$ cat config.mk
export PLATFORM = asap7
export DESIGN_NAME = regfile_seq_ctrl
export DESIGN_NICKNAME = d
export VERILOG_FILES = /design/src/rtl/regfile_seq_ctrl.sv
export SDC_FILE = /design/constraint.sdc
export NUM_CORES = 1
export LEC_CHECK = 0
export ABC_AREA = 1
export BUFFER_PORTS_ARGS = -buffer_cell BUFx2_ASAP7_75t_R
export CAP_MARGIN = 20
export CORE_ASPECT_RATIO = 0.8
export CORE_MARGIN = 0.75
export CORE_UTILIZATION = 40
export CORNER = BC
export CTS_CLUSTER_SIZE = 20
export DETAILED_ROUTE_END_ITERATION = 8
export SYNTH_ARGS = -nofsm -noshare
export SYNTH_HDL_FRONTEND = slang
export SYNTH_SLANG_ARGS = --single-unit
$ cat constraint.sdc
# times in ps, capacitances in fF
create_clock -name CLK -period 200 [get_ports CLK]
set_clock_uncertainty 15 [all_clocks]
set_input_delay 40 -clock CLK [delete_from_list [all_inputs] [get_ports CLK]]
set_output_delay 40 -clock CLK [all_outputs]
set_load 0.5 [all_outputs]
$ cat src/rtl/regfile_seq_ctrl.sv
// Operation sequencer for the TTM4 register file: walks one START'd operation through
// PH_A/GAP/PH_B/FIN and drives the active-low load, count and LOADBUS output strobes.
module regfile_seq_ctrl #(
  parameter int HOLD_CYCLES = 1,
  parameter int GAP_CYCLES  = 1
) (
  input  logic       CLK,
  input  logic       RST,
  input  logic       START,
  input  logic [2:0] OP,
  input  logic       ABORT,
  output logic       BUSY,
  output logic       DONE,
  output logic       ERR,
  output logic       LB_VALID,
  output logic       LB_NIB,
  output logic       nPC_LD,
  output logic       nPC_OPEN,
  output logic       nJRD_ST,
  output logic       nJRU_ST,
  output logic       nORD_ST,
  output logic       nORU_ST,
  output logic       nJRD_OUT,
  output logic       nJRU_OUT,
  output logic       nIRD_OUT,
  output logic       nIRU_OUT
);

  if (HOLD_CYCLES < 1 || HOLD_CYCLES > 15 || GAP_CYCLES < 0 || GAP_CYCLES > 15) begin : g_param_err
    $error("regfile_seq_ctrl: HOLD_CYCLES must be 1..15 and GAP_CYCLES 0..15");
  end

  typedef enum logic [2:0] {
    S_IDLE,
    S_PH_A,
    S_GAP,
    S_PH_B,
    S_FIN
  } state_t;

  localparam logic [2:0] OP_NOP      = 3'd0;
  localparam logic [2:0] OP_STORE_JP = 3'd1;
  localparam logic [2:0] OP_STORE_OR = 3'd2;
  localparam logic [2:0] OP_JUMP     = 3'd3;
  localparam logic [2:0] OP_READ_JP  = 3'd4;
  localparam logic [2:0] OP_READ_IR  = 3'd5;
  localparam logic [2:0] OP_STEP     = 3'd6;
  localparam logic [2:0] OP_ILLEGAL  = 3'd7;

  // Counters hold "cycles remaining minus one", so terminal count is zero.
  localparam logic [3:0] LP_HOLD_RLD = 4'(HOLD_CYCLES - 1);
  localparam logic [3:0] LP_GAP_RLD  = 4'(GAP_CYCLES - 1);

  state_t     r_state, w_state_nxt;
  logic [2:0] r_op, w_op_nxt;
  logic [3:0] r_cnt, w_cnt_nxt;

  logic r_busy, r_done, r_err, r_lb_valid, r_lb_nib;
  logic r_npc_ld, r_npc_open, r_njrd_st, r_njru_st, r_nord_st, r_noru_st;
  logic r_njrd_out, r_njru_out, r_nird_out, r_niru_out;

  logic w_busy, w_done, w_err, w_lb_valid, w_lb_nib;
  logic w_npc_ld, w_npc_open, w_njrd_st, w_njru_st, w_nord_st, w_noru_st;
  logic w_njrd_out, w_njru_out, w_nird_out, w_niru_out;

  always_comb begin
    w_state_nxt = r_state;
    w_op_nxt    = r_op;
    w_cnt_nxt   = r_cnt;
    case (r_state)
      S_IDLE, S_FIN: begin
        w_state_nxt = S_IDLE;
        if (START) begin
          w_op_nxt    = OP;
          w_cnt_nxt   = (OP == OP_READ_JP || OP == OP_READ_IR) ? LP_HOLD_RLD : 4'd0;
          w_state_nxt = (OP == OP_NOP || OP == OP_ILLEGAL) ? S_FIN : S_PH_A;
        end
      end
      S_PH_A: begin
        if (ABORT) begin
          w_state_nxt = S_IDLE;
          w_cnt_nxt   = 4'd0;
        end else if (r_cnt != 4'd0) begin
          w_cnt_nxt = r_cnt - 4'd1;
        end else begin
          case (r_op)
            OP_STORE_JP, OP_STORE_OR: begin
              w_state_nxt = S_PH_B;
              w_cnt_nxt   = 4'd0;
            end
            OP_READ_JP, OP_READ_IR: begin
              if (GAP_CYCLES > 0) begin
                w_state_nxt = S_GAP;
                w_cnt_nxt   = LP_GAP_RLD;
              end else begin
                w_state_nxt = S_PH_B;
                w_cnt_nxt   = LP_HOLD_RLD;
              end
            end
            default: w_state_nxt = S_FIN;
          endcase
        end
      end
      S_GAP: begin
        if (ABORT) begin
          w_state_nxt = S_IDLE;
          w_cnt_nxt   = 4'd0;
        end else if (r_cnt != 4'd0) begin
          w_cnt_nxt = r_cnt - 4'd1;
        end else begin
          w_state_nxt = S_PH_B;
          w_cnt_nxt   = LP_HOLD_RLD;
        end
      end
      S_PH_B: begin
        if (ABORT) begin
          w_state_nxt = S_IDLE;
          w_cnt_nxt   = 4'd0;
        end else if (r_cnt != 4'd0) begin
          w_cnt_nxt = r_cnt - 4'd1;
        end else begin
          w_state_nxt = S_FIN;
        end
      end
      default: begin
        w_state_nxt = S_IDLE;
        w_cnt_nxt   = 4'd0;
      end
    endcase
  end

  // Outputs are decoded from the next state and registered, so each output
  // reflects the state occupied during the same cycle.
  always_comb begin
    w_busy     = 1'b0;
    w_done     = 1'b0;
    w_err      = 1'b0;
    w_lb_nib   = 1'b0;
    w_npc_ld   = 1'b1;
    w_npc_open = 1'b1;
    w_njrd_st  = 1'b1;
    w_njru_st  = 1'b1;
    w_nord_st  = 1'b1;
    w_noru_st  = 1'b1;
    w_njrd_out = 1'b1;
    w_njru_out = 1'b1;
    w_nird_out = 1'b1;
    w_niru_out = 1'b1;
    case (w_state_nxt)
      S_PH_A: begin
        w_busy = 1'b1;
        case (w_op_nxt)
          OP_STORE_JP: w_njrd_st  = 1'b0;
          OP_STORE_OR: w_nord_st  = 1'b0;
          OP_JUMP:     w_npc_ld   = 1'b0;
          OP_READ_JP:  w_njrd_out = 1'b0;
          OP_READ_IR:  w_nird_out = 1'b0;
          OP_STEP:     w_npc_open = 1'b0;
          default: ;
        endcase
      end
      S_GAP: w_busy = 1'b1;
      S_PH_B: begin
        w_busy   = 1'b1;
        w_lb_nib = 1'b1;
        case (w_op_nxt)
          OP_STORE_JP: w_njru_st  = 1'b0;
          OP_STORE_OR: w_noru_st  = 1'b0;
          OP_READ_JP:  w_njru_out = 1'b0;
          OP_READ_IR:  w_niru_out = 1'b0;
          default: ;
        endcase
      end
      S_FIN: begin
        w_done = 1'b1;
        w_err  = (w_op_nxt == OP_ILLEGAL);
      end
      default: ;
    endcase
    w_lb_valid = ~(w_njrd_out & w_njru_out & w_nird_out & w_niru_out);
  end

  always_ff @(posedge CLK) begin
    if (RST) begin
      r_state    <= S_IDLE;
      r_op       <= OP_NOP;
      r_cnt      <= 4'd0;
      r_busy     <= 1'b0;
      r_done     <= 1'b0;
      r_err      <= 1'b0;
      r_lb_valid <= 1'b0;
      r_lb_nib   <= 1'b0;
      r_npc_ld   <= 1'b1;
      r_npc_open <= 1'b1;
      r_njrd_st  <= 1'b1;
      r_njru_st  <= 1'b1;
      r_nord_st  <= 1'b1;
      r_noru_st  <= 1'b1;
      r_njrd_out <= 1'b1;
      r_njru_out <= 1'b1;
      r_nird_out <= 1'b1;
      r_niru_out <= 1'b1;
    end else begin
      r_state    <= w_state_nxt;
      r_op       <= w_op_nxt;
      r_cnt      <= w_cnt_nxt;
      r_busy     <= w_busy;
      r_done     <= w_done;
      r_err      <= w_err;
      r_lb_valid <= w_lb_valid;
      r_lb_nib   <= w_lb_nib;
      r_npc_ld   <= w_npc_ld;
      r_npc_open <= w_npc_open;
      r_njrd_st  <= w_njrd_st;
      r_njru_st  <= w_njru_st;
      r_nord_st  <= w_nord_st;
      r_noru_st  <= w_noru_st;
      r_njrd_out <= w_njrd_out;
      r_njru_out <= w_njru_out;
      r_nird_out <= w_nird_out;
      r_niru_out <= w_niru_out;
    end
  end

  assign BUSY     = r_busy;
  assign DONE     = r_done;
  assign ERR      = r_err;
  assign LB_VALID = r_lb_valid;
  assign LB_NIB   = r_lb_nib;
  assign nPC_LD   = r_npc_ld;
  assign nPC_OPEN = r_npc_open;
  assign nJRD_ST  = r_njrd_st;
  assign nJRU_ST  = r_njru_st;
  assign nORD_ST  = r_nord_st;
  assign nORU_ST  = r_noru_st;
  assign nJRD_OUT = r_njrd_out;
  assign nJRU_OUT = r_njru_out;
  assign nIRD_OUT = r_nird_out;
  assign nIRU_OUT = r_niru_out;

endmodule

# Word-level counts from Yosys, hierarchy flattened
# Index checks and enable logic that the tools add are counted.
# W data, S select, Z words.
[classes]
n_reduce_logical = 13
addsub = 1
bitwise_logic = 7
muxes = 34
n_eq_ne = 23
[op_table]
columns = ["operator", "n"]
rows = [
  ["$mux W4", 8],
  ["$mux W3", 10],
  ["$eq A3 B3 Y1 const B", 9],
  ["$eq A3 B2 Y1 const B", 7],
  ["$pmux W4 S4", 1],
  ["$mux W1", 13],
  ["$eq A3 B1 Y1 const B", 4],
  ["$pmux W3 S4", 1],
  ["$reduce_or A2 Y1", 6],
  ["$logic_not A3 Y1", 2],
  ["$pmux W3 S2", 1],
  ["$ne A4 B4 Y1 const B", 1],
  ["$not A1 Y1", 4],
  ["$reduce_bool A4 Y1", 1],
  ["$reduce_or A4 Y1", 1],
  ["$sub A4 B1 Y4 const B", 1],
  ["$and A1 B1 Y1", 3],
  ["$ne A3 B3 Y1 const B", 1],
  ["$reduce_and A3 Y1", 1],
  ["$reduce_or A3 Y1", 1],
  ["$ne A2 B2 Y1 const B", 1],
  ["$logic_or A1 B1 Y1", 1],
]
[totals]
elab_cells = 96
regBits = 25
out_inout_bits = 15

# Longest topological paths before layout
# Gate-level depths: netlist (run 1).
[depth]
depth_word = 12
ltp_mapped = 9

# Worst setup path before layout (run 1)
# Ideal clock, no wire load.
[synth_path]
path_kind = "register to register"
start = "register r_state[0]"
end = "register r_busy (netlist: BUSY)"
slack_ps = 4.9
period_less_slack_ps = 195.1
stages_incl_launch_ff = 8
path_buffers = 0
t_arrival_ps = 167.9
required_time_ps = 172.8
cell_sequence = "DFFHQNx1 -> NOR2x2 -> NAND2x2 -> INVx2 -> NAND2x2 -> NOR2x1 -> OAI21x1 -> OAI21x1"
[synth_via]
elab_chain_cells = 6
elab_cells_between_ends = 18
classes_between = "eq/ne (7); mux (8); reduce/logical (3)"
[synth_rtl]
columns = ["item", "line", "text"]
rows = [
  ["start: declaration", "54", "state_t r_state, w_state_nxt;"],
  ["start signal: assignment", "204", "r_state <= w_state_nxt;"],
  ["$eq A3 B3 Y1 (tied with other cells)", "70", "case (r_state)"],
  ["$reduce_or A2 Y1 (tied with other cells)", "70", ""],
  ["$pmux W3 S4 *", "70", ""],
  ["$eq A3 B2 Y1 / $eq A3 B1 Y1 (equally long branches)", "149", "case (w_state_nxt)"],
  ["$reduce_or A3 Y1 (no source line) *", "n/a", ""],
  ["$mux W1 *", "149", ""],
  ["end signal: assignment", "207", "r_busy <= w_busy;"],
  ["end: declaration", "58", "logic r_busy, r_done, r_err, r_lb_valid, r_lb_nib;"],
]
# Mark *: on every way between the ends. The rest lies on a longest branch, timed or not.
# A chain may end at the register's enable or synchronous reset.

# Final worst setup path (run 1)
[layout_path]
start = "register r_state[1]"
end = "register r_noru_st (netlist: nORU_ST)"
[layout_via]
elab_chain_cells = 6
elab_cells_between_ends = 19
classes_between = "eq/ne (6); mux (9); bitwise (1); reduce/logical (3)"
[layout_rtl]
columns = ["item", "line", "text"]
rows = [
  ["$eq A3 B3 Y1 (tied with other cells)", "70", ""],
  ["$reduce_or A2 Y1 (tied with other cells)", "70", ""],
  ["$pmux W3 S4", "70", ""],
  ["$eq A3 B2 Y1", "149", ""],
  ["$not A1 Y1 (no source line)", "n/a", ""],
  ["$reduce_or A2 Y1 (no source line)", "n/a", ""],
  ["end signal: assignment", "217", "r_noru_st <= w_noru_st;"],
  ["end: declaration", "59", "logic r_npc_ld, r_npc_open, r_njrd_st, r_njru_st, r_nord_st, r_noru_st;"],
]
# Several ways; a longest one is shown, not always the timed one.

==> results of run 1 <==
==> stage by stage <==
stage,area (sq um),total power [mW],setup WS [ps]
2_1_floorplan,21.2,0.275,4.89
3_3_place_gp,25.2,0.295,4.45
3_5_place_dp,25.2,0.295,4.46
4_1_cts,25.5,0.371,1.79
5_1_grt,26.3,0.389,-2.75
6_report,26.3,0.377,3.73
==> area by class of cell <==
| class | count | area, sq um |
|---|---|---|
| timing repair buffer | 45 | 4.04 |
| clock buffer | 3 | 0.219 |
| tap | 46 | 1.34 |
| clock inverter | 1 | 0.0729 |
| sequential | 24 | 7.01 |
| multi-input combinational | 102 | 12.0 |
| inverter | 35 | 1.59 |
| fill | 275 | 24.0 |
==> cell usage after synthesis, types with 2 or more instances <==
library cell,n
AND2x2,3
AND3x1,2
AOI211x1,2
AOI21x1,14
BUFx6f,2
DFFHQNx1,24
INVx1,33
NAND2x1,17
NAND2x2,5
NAND3x1,10
NOR2x1,21
NOR2x2,5
OA21x2,3
OAI21x1,12
XOR2x2,2
==> worst reg2reg max path: stages, from the launching register on <==
cell and delay (ps):
DFFHQNx1 47, BUFx3 18, NAND3x2 14, BUFx3 21
NAND2x1 10, OAI21x1 18, NAND2x1 13, NOR2x1 15
NAND3x1 18
==> what timing repair did <==
item / 4_1_cts / 5_1_grt
resized for setup: 0 / 3
setup buffers: 0 / 6
setup endpoints to repair: 0 / 14
==> kinds of logic (layout without fill, tap and decap cells) <==
| family | count (synthesis) | after routing | share of synthesized area [%] |
|---|---|---|---|
| buffers and inverters | 39 | 84 | 10.5 |
| DFF | 24 | 24 | 33.1 |
| xor gates and xnor gates | 3 | 3 | 2.34 |
| and+or+nand+nor | 68 | 68 | 36.7 |
| AOI/OAI and AO/OA | 31 | 31 | 17.4 |
==> power breakdown <==
part | internal, mW | switching, mW | total (mW)
Sequential | 0.186 | 0.00556 | 0.192
Combinational | 0.0416 | 0.0629 | 0.105
Clock | 0.0235 | 0.0574 | 0.0809
==> final timing paths <==
check / startpoint / to / slack (ps)
setup / recovery: r_state[1] / nORU_ST / 4
hold reg to reg: r_cnt[2] / r_cnt[2] / 44
setup reg to reg: r_state[1] / nORU_ST / 4
hold / removal: RST / BUSY / 5
==> state kept, by name (all words and copies together) (netlist names) <==
name and count:
r_cnt 4, r_op 3, r_state 3, BUSY 1, ERR 1, LB_NIB 1, LB_VALID 1, nIRD_OUT 1
nIRU_OUT 1, nJRD_OUT 1, nJRD_ST 1, nJRU_OUT 1, nJRU_ST 1, nORD_ST 1, nORU_ST 1, nPC_LD 1
nPC_OPEN 1
==> layer usage <==
layer	GRT usage, %	wire length (um)	vias up
M7	0	0	-
M6	0	0	0
M5	1.80	12	0
M4	1.96	21	13
M3	10.1	155	48
M2	14.1	157	710
M1	-	-	591
==> flow_summary.yaml, run 1 <==
worst_setup_path:
  worstPathMaxFanout: 6
  required_ps: 213
  arrival_ps: 210
  startpoint_type: "register"
  cp-end-kind: "register"
  cp_num_buf_inv: 2
  slowest_delay_ps: 47
  r2r_cells: 8
  path_cells: "BUFx3 > NAND3x2 > BUFx3 > NAND2x1 > OAI21x1 > NAND2x1 > NOR2x1 > NAND3x1"
  criticalPathCategory: "register to register"
  critPathSlowestCell: "DFFHQNx1"
  cp.depth: 8
  path_delay_family: "simple AND/OR/NAND/NOR gates"
cells_and_area:
  area_growth_pct: 24.2
  antenna_cells: 0
  final_common_cell: "INVx1"
  final_cell_mix: "INVx1, BUFx2, DFFHQNx1"
  fin_nets: 218
  finalNonFillerCells: 256
  drive_above_1_share_pct: 35.2
  fin_util_pct: 52.2
clocking:
  hold_buffers: 0
  numCtsBuffers: 3
  cts_root_buf: "BUFx2"
  cts_tree: "built"
  clock_latency_ps: 37
  clk_pin_slew_ps: 32
  clockBufferDepth: 2
  cts_sinks: 24
  htreeDepth: 1
flow_run:
  max_cap_violations: 0
yosys:
  syn-cell-area_sq_um: 21.2
  ys_top_cells_by_area: "DFFHQNx1, NOR2x1, AOI21x1, NAND3x1, NAND2x1"
  synth_flop_cell: "DFFHQNx1"
  ys_warn_count: 1
  post-synth-top-area-fraction_pct: 33.1
  netlist_instances: 165
  ys_ff_latch: 24
  yosys.area.top_type: "DFFHQNx1"
  synth_nets: 172
  ys_seq_area_share_pct: 33.1
  async_flop_share_pct: 0
  avgSynthCellArea_sq_um: 0.128
  synth_cell_types: 25
pwr:
  peakVddDrop_v: 0.00518
  p_leak_nw: 17.1
  pwr_density_cell_nw_per_um2: 14400
route:
  wl_per_cell_um: 1.36
  via_per_inst: 5.32
  drtPass1Iterations: 2
  routed_wirelength_um: 347
  drc: 0
  vias: 1362
  initialDrtViolationCount: 47
  postRouteAntennaNets: 0
global_route:
  grt_pass1_vias: 1331
  grt_max_degree: 15
  overflow: 0
  grt_util_all_layers_pct: 5.71
  grt_pass1_wl_um: 563
floorplan:
  coreArea_sq_um: 50.3
  floorplan.die_area_sq_um: 77.1
  rows: 23
  die_h_um: 8.00
  ioPinCount: 22
  chipWidth_um: 9.63
  start_util_pct: 42.1
sta:
  rsz0062_at_grt: "true"
  finalHoldViolCount: 0
  hold_ws_ps: 5.20
  fin_crit_sh_pct: 98.1
  fmax_ghz: 5.10
  final-max-slew-violation-count: 0
  slew-limit-headroom_pct: 84.8
  tns_ps: 0
  worst_pin_slew_ps: 48.6
  setup_viol: 0
  fin_crit_ps: 196
placement:
  hpwl_um: 294
  place.gp.congestion: 0.537
  numPortBuffers: 21
  placed_cells: 245
worst_hold_path:
  worstHoldPathCells: 2
  hold_path_class: "input pin to register"
outcome:
  status: "finished clean"
Power figures use the tool's default switching activity.
==> run 2, diff against run 1 <==
- PLACE_DENSITY: unset -> 0.73
==> flow_summary.yaml, run 2 (synthesis gave the netlist of run 1 again) <==
cells_and_area:
  fill_cells: 280
  final_common_cell: "INVx1"
  multiInputGateArea_sq_um: 12.1
  finalNonFillerCells: 257
  area_growth_pct: 24.9
  largest_reg_flops: 4
  regMostFlops: "r_cnt"
  fin_util_pct: 52.5
  drive_above_1_share_pct: 36.5
  regArea_sq_um: 7.03
  antenna_cells: 0
  fin_nets: 219
  reg_top3: "r_cnt (4), r_op (3), r_state (3)"
  final_cell_mix: "INVx1, BUFx2, DFFHQNx1"
worst_setup_path:
  worstPathMaxFanout: 6
  criticalPathCategory: "register to register"
  slowest_delay_ps: 58
  path_cells: "NAND3x2 > BUFx6f > NAND2x1 > OAI21x1 > NOR3x1 > NAND3x1"
  required_ps: 211
  cp_num_buf_inv: 1
  reg2reg_from: "r_state[0]"
  path_delay_family: "simple AND/OR/NAND/NOR gates"
  cp-end-kind: "register"
  arrival_ps: 205
  r2r_cells: 6
  startpoint_type: "register"
  reg2reg_to: "nJRD_ST"
  rrSetupSlack_ps: 5
  critPathSlowestCell: "DFFHQNx2"
  cp-startpoint: "r_state[0]"
worst_hold_path:
  hold_path_class: "input pin to register"
  worstHoldPathCells: 3
  min_to: "r_op[1]"
  hold_start: "OP[1]"
clocking:
  numCtsBuffers: 3
  cts_tree: "built"
  clock_latency_ps: 37
  htreeDepth: 1
  clockBufferDepth: 2
  cts_root_buf: "BUFx2"
  clk_pin_slew_ps: 32
  cts_sinks: 24
pwr:
  p_leak_nw: 17.3
  clockPowerShare_pct: 22.0
  power_uw: 376
  intPower_uw: 250
  p_comb_share_pct: 27.0
  peakVddDrop_v: 0.00382
  pwr_density_cell_nw_per_um2: 14200
  switching_share_pct: 33.6
  seq_power_share_pct: 51.0
  p_sw_uw: 126
route:
  via_per_inst: 5.11
  drtPass1Iterations: 2
  postRouteAntennaNets: 0
  drc: 0
  routed_wirelength_um: 317
  vias: 1314
  wl_per_cell_um: 1.23
  initialDrtViolationCount: 32
floorplan:
  die_h_um: 8.00
  rows: 23
  start_util_pct: 42.1
  ioPinCount: 22
  chipWidth_um: 9.63
  floorplan.die_area_sq_um: 77.1
  coreArea_sq_um: 50.3
sta:
  rsz0062_at_grt: "true"
  fin_crit_ps: 195
  hold_ws_ps: 5.89
  finalHoldViolCount: 0
  slew-limit-headroom_pct: 85.1
  worst_pin_slew_ps: 47.7
  tns_ps: 0
  fin_crit_sh_pct: 97.3
  final-max-slew-violation-count: 0
  setup_viol: 0
  fmax_ghz: 5.14
global_route:
  grt_max_degree: 15
  grt_util_all_layers_pct: 5.21
  grt_pass1_wl_um: 509
  overflow: 0
  grt_pass1_vias: 1212
outcome:
  status: "finished clean"
placement:
  place.gp.congestion: 0.508
  numPortBuffers: 21
  hpwl_um: 255
  placed_cells: 241
flow_run:
  max_cap_violations: 0
==> run 2: cell type report <==
class                      count  area share, %
clock buffer                   3          0.828
clock inverter                 1          0.276
inverter                      35           6.02
multi-input combinational    102           45.6
sequential                    24           26.6
tap                           46           5.08
timing repair buffer          46           15.6
==> run 2: worst reg2reg max path, delay by kind of cell (launching register included) <==
family                 cells  stage delay (ps)
DFF                        1               58
AOI/OAI and AO/OA          1               14
and+or+nand+nor            4               78
buffers and inverters      1               19
==> run 2: what timing repair did <==
item                       in CTS  in global routing
pin swaps                       0                  7
hold endpoints to repair        2                  0
setup buffers                   1                  9
gates cloned                    0                  1
hold buffers                    1                  0
resized for setup               4                  3
setup endpoints to repair      10                 13
==> run 2: routing by layer <==
layer  vias up  wire (um)  GRT usage [%]
M7           -          0              0
M6           0          0              0
M4          14         23           2.07
M3          37        145           9.22
M2         669        139           12.5
M1         594          -              -
M5           0          9           1.80
==> run 2: through the flow <==
stage | cell area, sq um | setup slack (ps)
3_5_place_dp | 24.7 | -0.780
5_1_grt | 26.4 | -1.02
4_1_cts | 25.4 | 0.467
3_3_place_gp | 24.7 | -1.68
2_1_floorplan | 21.2 | 4.89
6_report | 26.4 | 5.35
==> run 2: how the worst max path moves through the flow <==
stage	to	cells past startpoint
CTS	nJRD_ST	8
finish	nJRD_ST	6
detailed placement	nORU_ST	7
floorplan	BUSY	7
global route	nJRD_ST	8
global placement	nJRU_OUT	7
==> run 2: power groups by stage <==
stage / clock network (mW) / registers (mW) / logic [mW]
after global placement: 0 / 0.199 / 0.0918
after CTS: 0.0845 / 0.192 / 0.0955
final: 0.0827 / 0.192 / 0.101
after global routing: 0.0889 / 0.193 / 0.106
after detailed placement: 0 / 0.199 / 0.0920
after floorplan: 0 / 0.199 / 0.0755
==> run 3, diff against run 2 <==
- SETUP_SLACK_MARGIN: unset -> 40.0
==> flow_summary.yaml, run 3 (synthesis gave the netlist of run 1 again) <==
outcome:
  status: "finished clean"
sta:
  tns_ps: 0
  slew-limit-headroom_pct: 85.0
  final-max-slew-violation-count: 0
  fin_crit_ps: 191
  hold_ws_ps: 9.78
  finalWorstSetupSlack_ps: 9.41
  setup_viol: 0
  worst_pin_slew_ps: 48.0
  rsz0062_at_grt: "true"
  finalHoldViolCount: 0
  fmax_ghz: 5.25
  fin_crit_sh_pct: 95.3
worst_setup_path:
  cp-startpoint: "r_state[1]"
  required_ps: 213
  critPathSlowestCell: "DFFHQNx2"
  slowest_delay_ps: 54
  arrival_ps: 203
  cp_num_buf_inv: 2
  rrSetupSlack_ps: 9
  cp-end-kind: "register"
  r2r_cells: 8
  path_delay_family: "flip-flops"
  reg2reg_from: "r_state[1]"
  startpoint_type: "register"
  criticalPathCategory: "register to register"
  cp.depth: 8
  path_cells: "BUFx6f > NOR2x2 > NAND2x2 > NOR2x1 > AOI21x1 > AOI21x1 > BUFx6f > NAND3x1"
  worstPathMaxFanout: 5
route:
  routed_wirelength_um: 341
  drc: 0
  wl_m3_um: 159
  dr_wl_m4_um: 19
  drtPass1Iterations: 2
  wl_per_cell_um: 1.29
  postRouteAntennaNets: 0
  via_per_inst: 5.14
  vias: 1356
  initialDrtViolationCount: 7
  wl_m2_um: 152
cells_and_area:
  area_growth_pct: 29.7
  fin_nets: 226
  largest_reg_flops: 4
  stdcell_area_sq_um: 27.4
  finalNonFillerCells: 264
  regMostFlops: "r_cnt"
  final_cell_mix: "INVx1, BUFx3, BUFx2"
  drive_above_1_share_pct: 42.2
  fin_util_pct: 54.6
  reg_top3: "r_cnt (4), r_op (3), r_state (3)"
  final_common_cell: "INVx1"
  antenna_cells: 0
global_route:
  overflow: 0
  grt_pass1_vias: 1321
  grt_max_degree: 15
  grt_util_all_layers_pct: 5.83
  grt_pass1_wl_um: 573
pwr:
  pwr_density_cell_nw_per_um2: 14100
  p_leak_nw: 18.6
  switching_share_pct: 33.8
  p_sw_uw: 131
  peakVddDrop_v: 0.00415
  p_comb_share_pct: 28.9
  intPower_uw: 256
  clockPowerShare_pct: 21.5
  power_uw: 387
  seq_power_share_pct: 49.7
placement:
  place_area_sq_um: 24.8
  placed_cells: 240
  place.gp.congestion: 0.523
  hpwl_um: 267
  numPortBuffers: 21
  post-place-ws_ps: 1.05
clocking:
  cts_sinks: 24
  cts_root_buf: "BUFx2"
  htreeDepth: 1
  clockBufferDepth: 2
  cts_tree: "built"
  numCtsBuffers: 3
  clock_latency_ps: 37
  clk_pin_slew_ps: 33
floorplan:
  ioPinCount: 22
  floorplan.die_area_sq_um: 77.1
  rows: 23
  coreArea_sq_um: 50.3
  start_util_pct: 42.1
  die_h_um: 8.00
  chipWidth_um: 9.63
worst_hold_path:
  worstHoldPathCells: 3
  hold_path_class: "input pin to register"
  hold_start: "RST"
flow_run:
  max_cap_violations: 0
-- run 3: worst paths after layout --
check | endpoint
worst max-delay path | nJRD_ST
worst min-delay path | r_op[1]
worst max register to register | nJRD_ST
worst min register to register | r_cnt[2]
-- run 3: cell type report --
| class | instances | area [sq um] |
|---|---|---|
| clock inverters | 1 | 0.0729 |
| repair buffers | 53 | 4.74 |
| clock buffers | 3 | 0.219 |
| well taps | 46 | 1.34 |
| fillers | 276 | 22.9 |
| multi-input cells | 102 | 12.4 |
| inverters | 35 | 1.59 |
| flip-flops and latches | 24 | 7.07 |
-- run 3: power by group through the flow --
stage | clock (mW) | sequential, mW | combinational (mW)
detailed placement | 0 | 0.200 | 0.0913
floorplan | 0 | 0.200 | 0.0757
finish | 0.0831 | 0.192 | 0.112
global route | 0.0894 | 0.193 | 0.117
global placement | 0 | 0.200 | 0.0908
CTS | 0.0851 | 0.192 | 0.106
-- run 3: repair_timing --
item	4_1_cts	5_1_grt
endpoints found under the hold margin	2	0
hold buffers	1	0
endpoints found under the setup margin	23	24
gates resized for setup	7	6
pin swaps	18	14
cloned	1	0
setup buffers	15	3
-- run 3: worst register-to-register path: cells and delay by family (launching register included) --
kind	cells	stage delay, ps
buffers and inverters	2	40
DFF	1	54
and+or+nand+nor	4	45
AOI/OAI and AO/OA	2	28
-- run 3: metal layers --
layer | share of wire (%) | vias up | global-route usage [%]
M1 | - | 608 | -
M7 | 0 | - | 0
M3 | 47 | 35 | 11.2
M4 | 5.6 | 10 | 2.07
M2 | 45 | 703 | 13.6
M5 | 2.9 | 0 | 1.64
M6 | 0 | 0 | 0
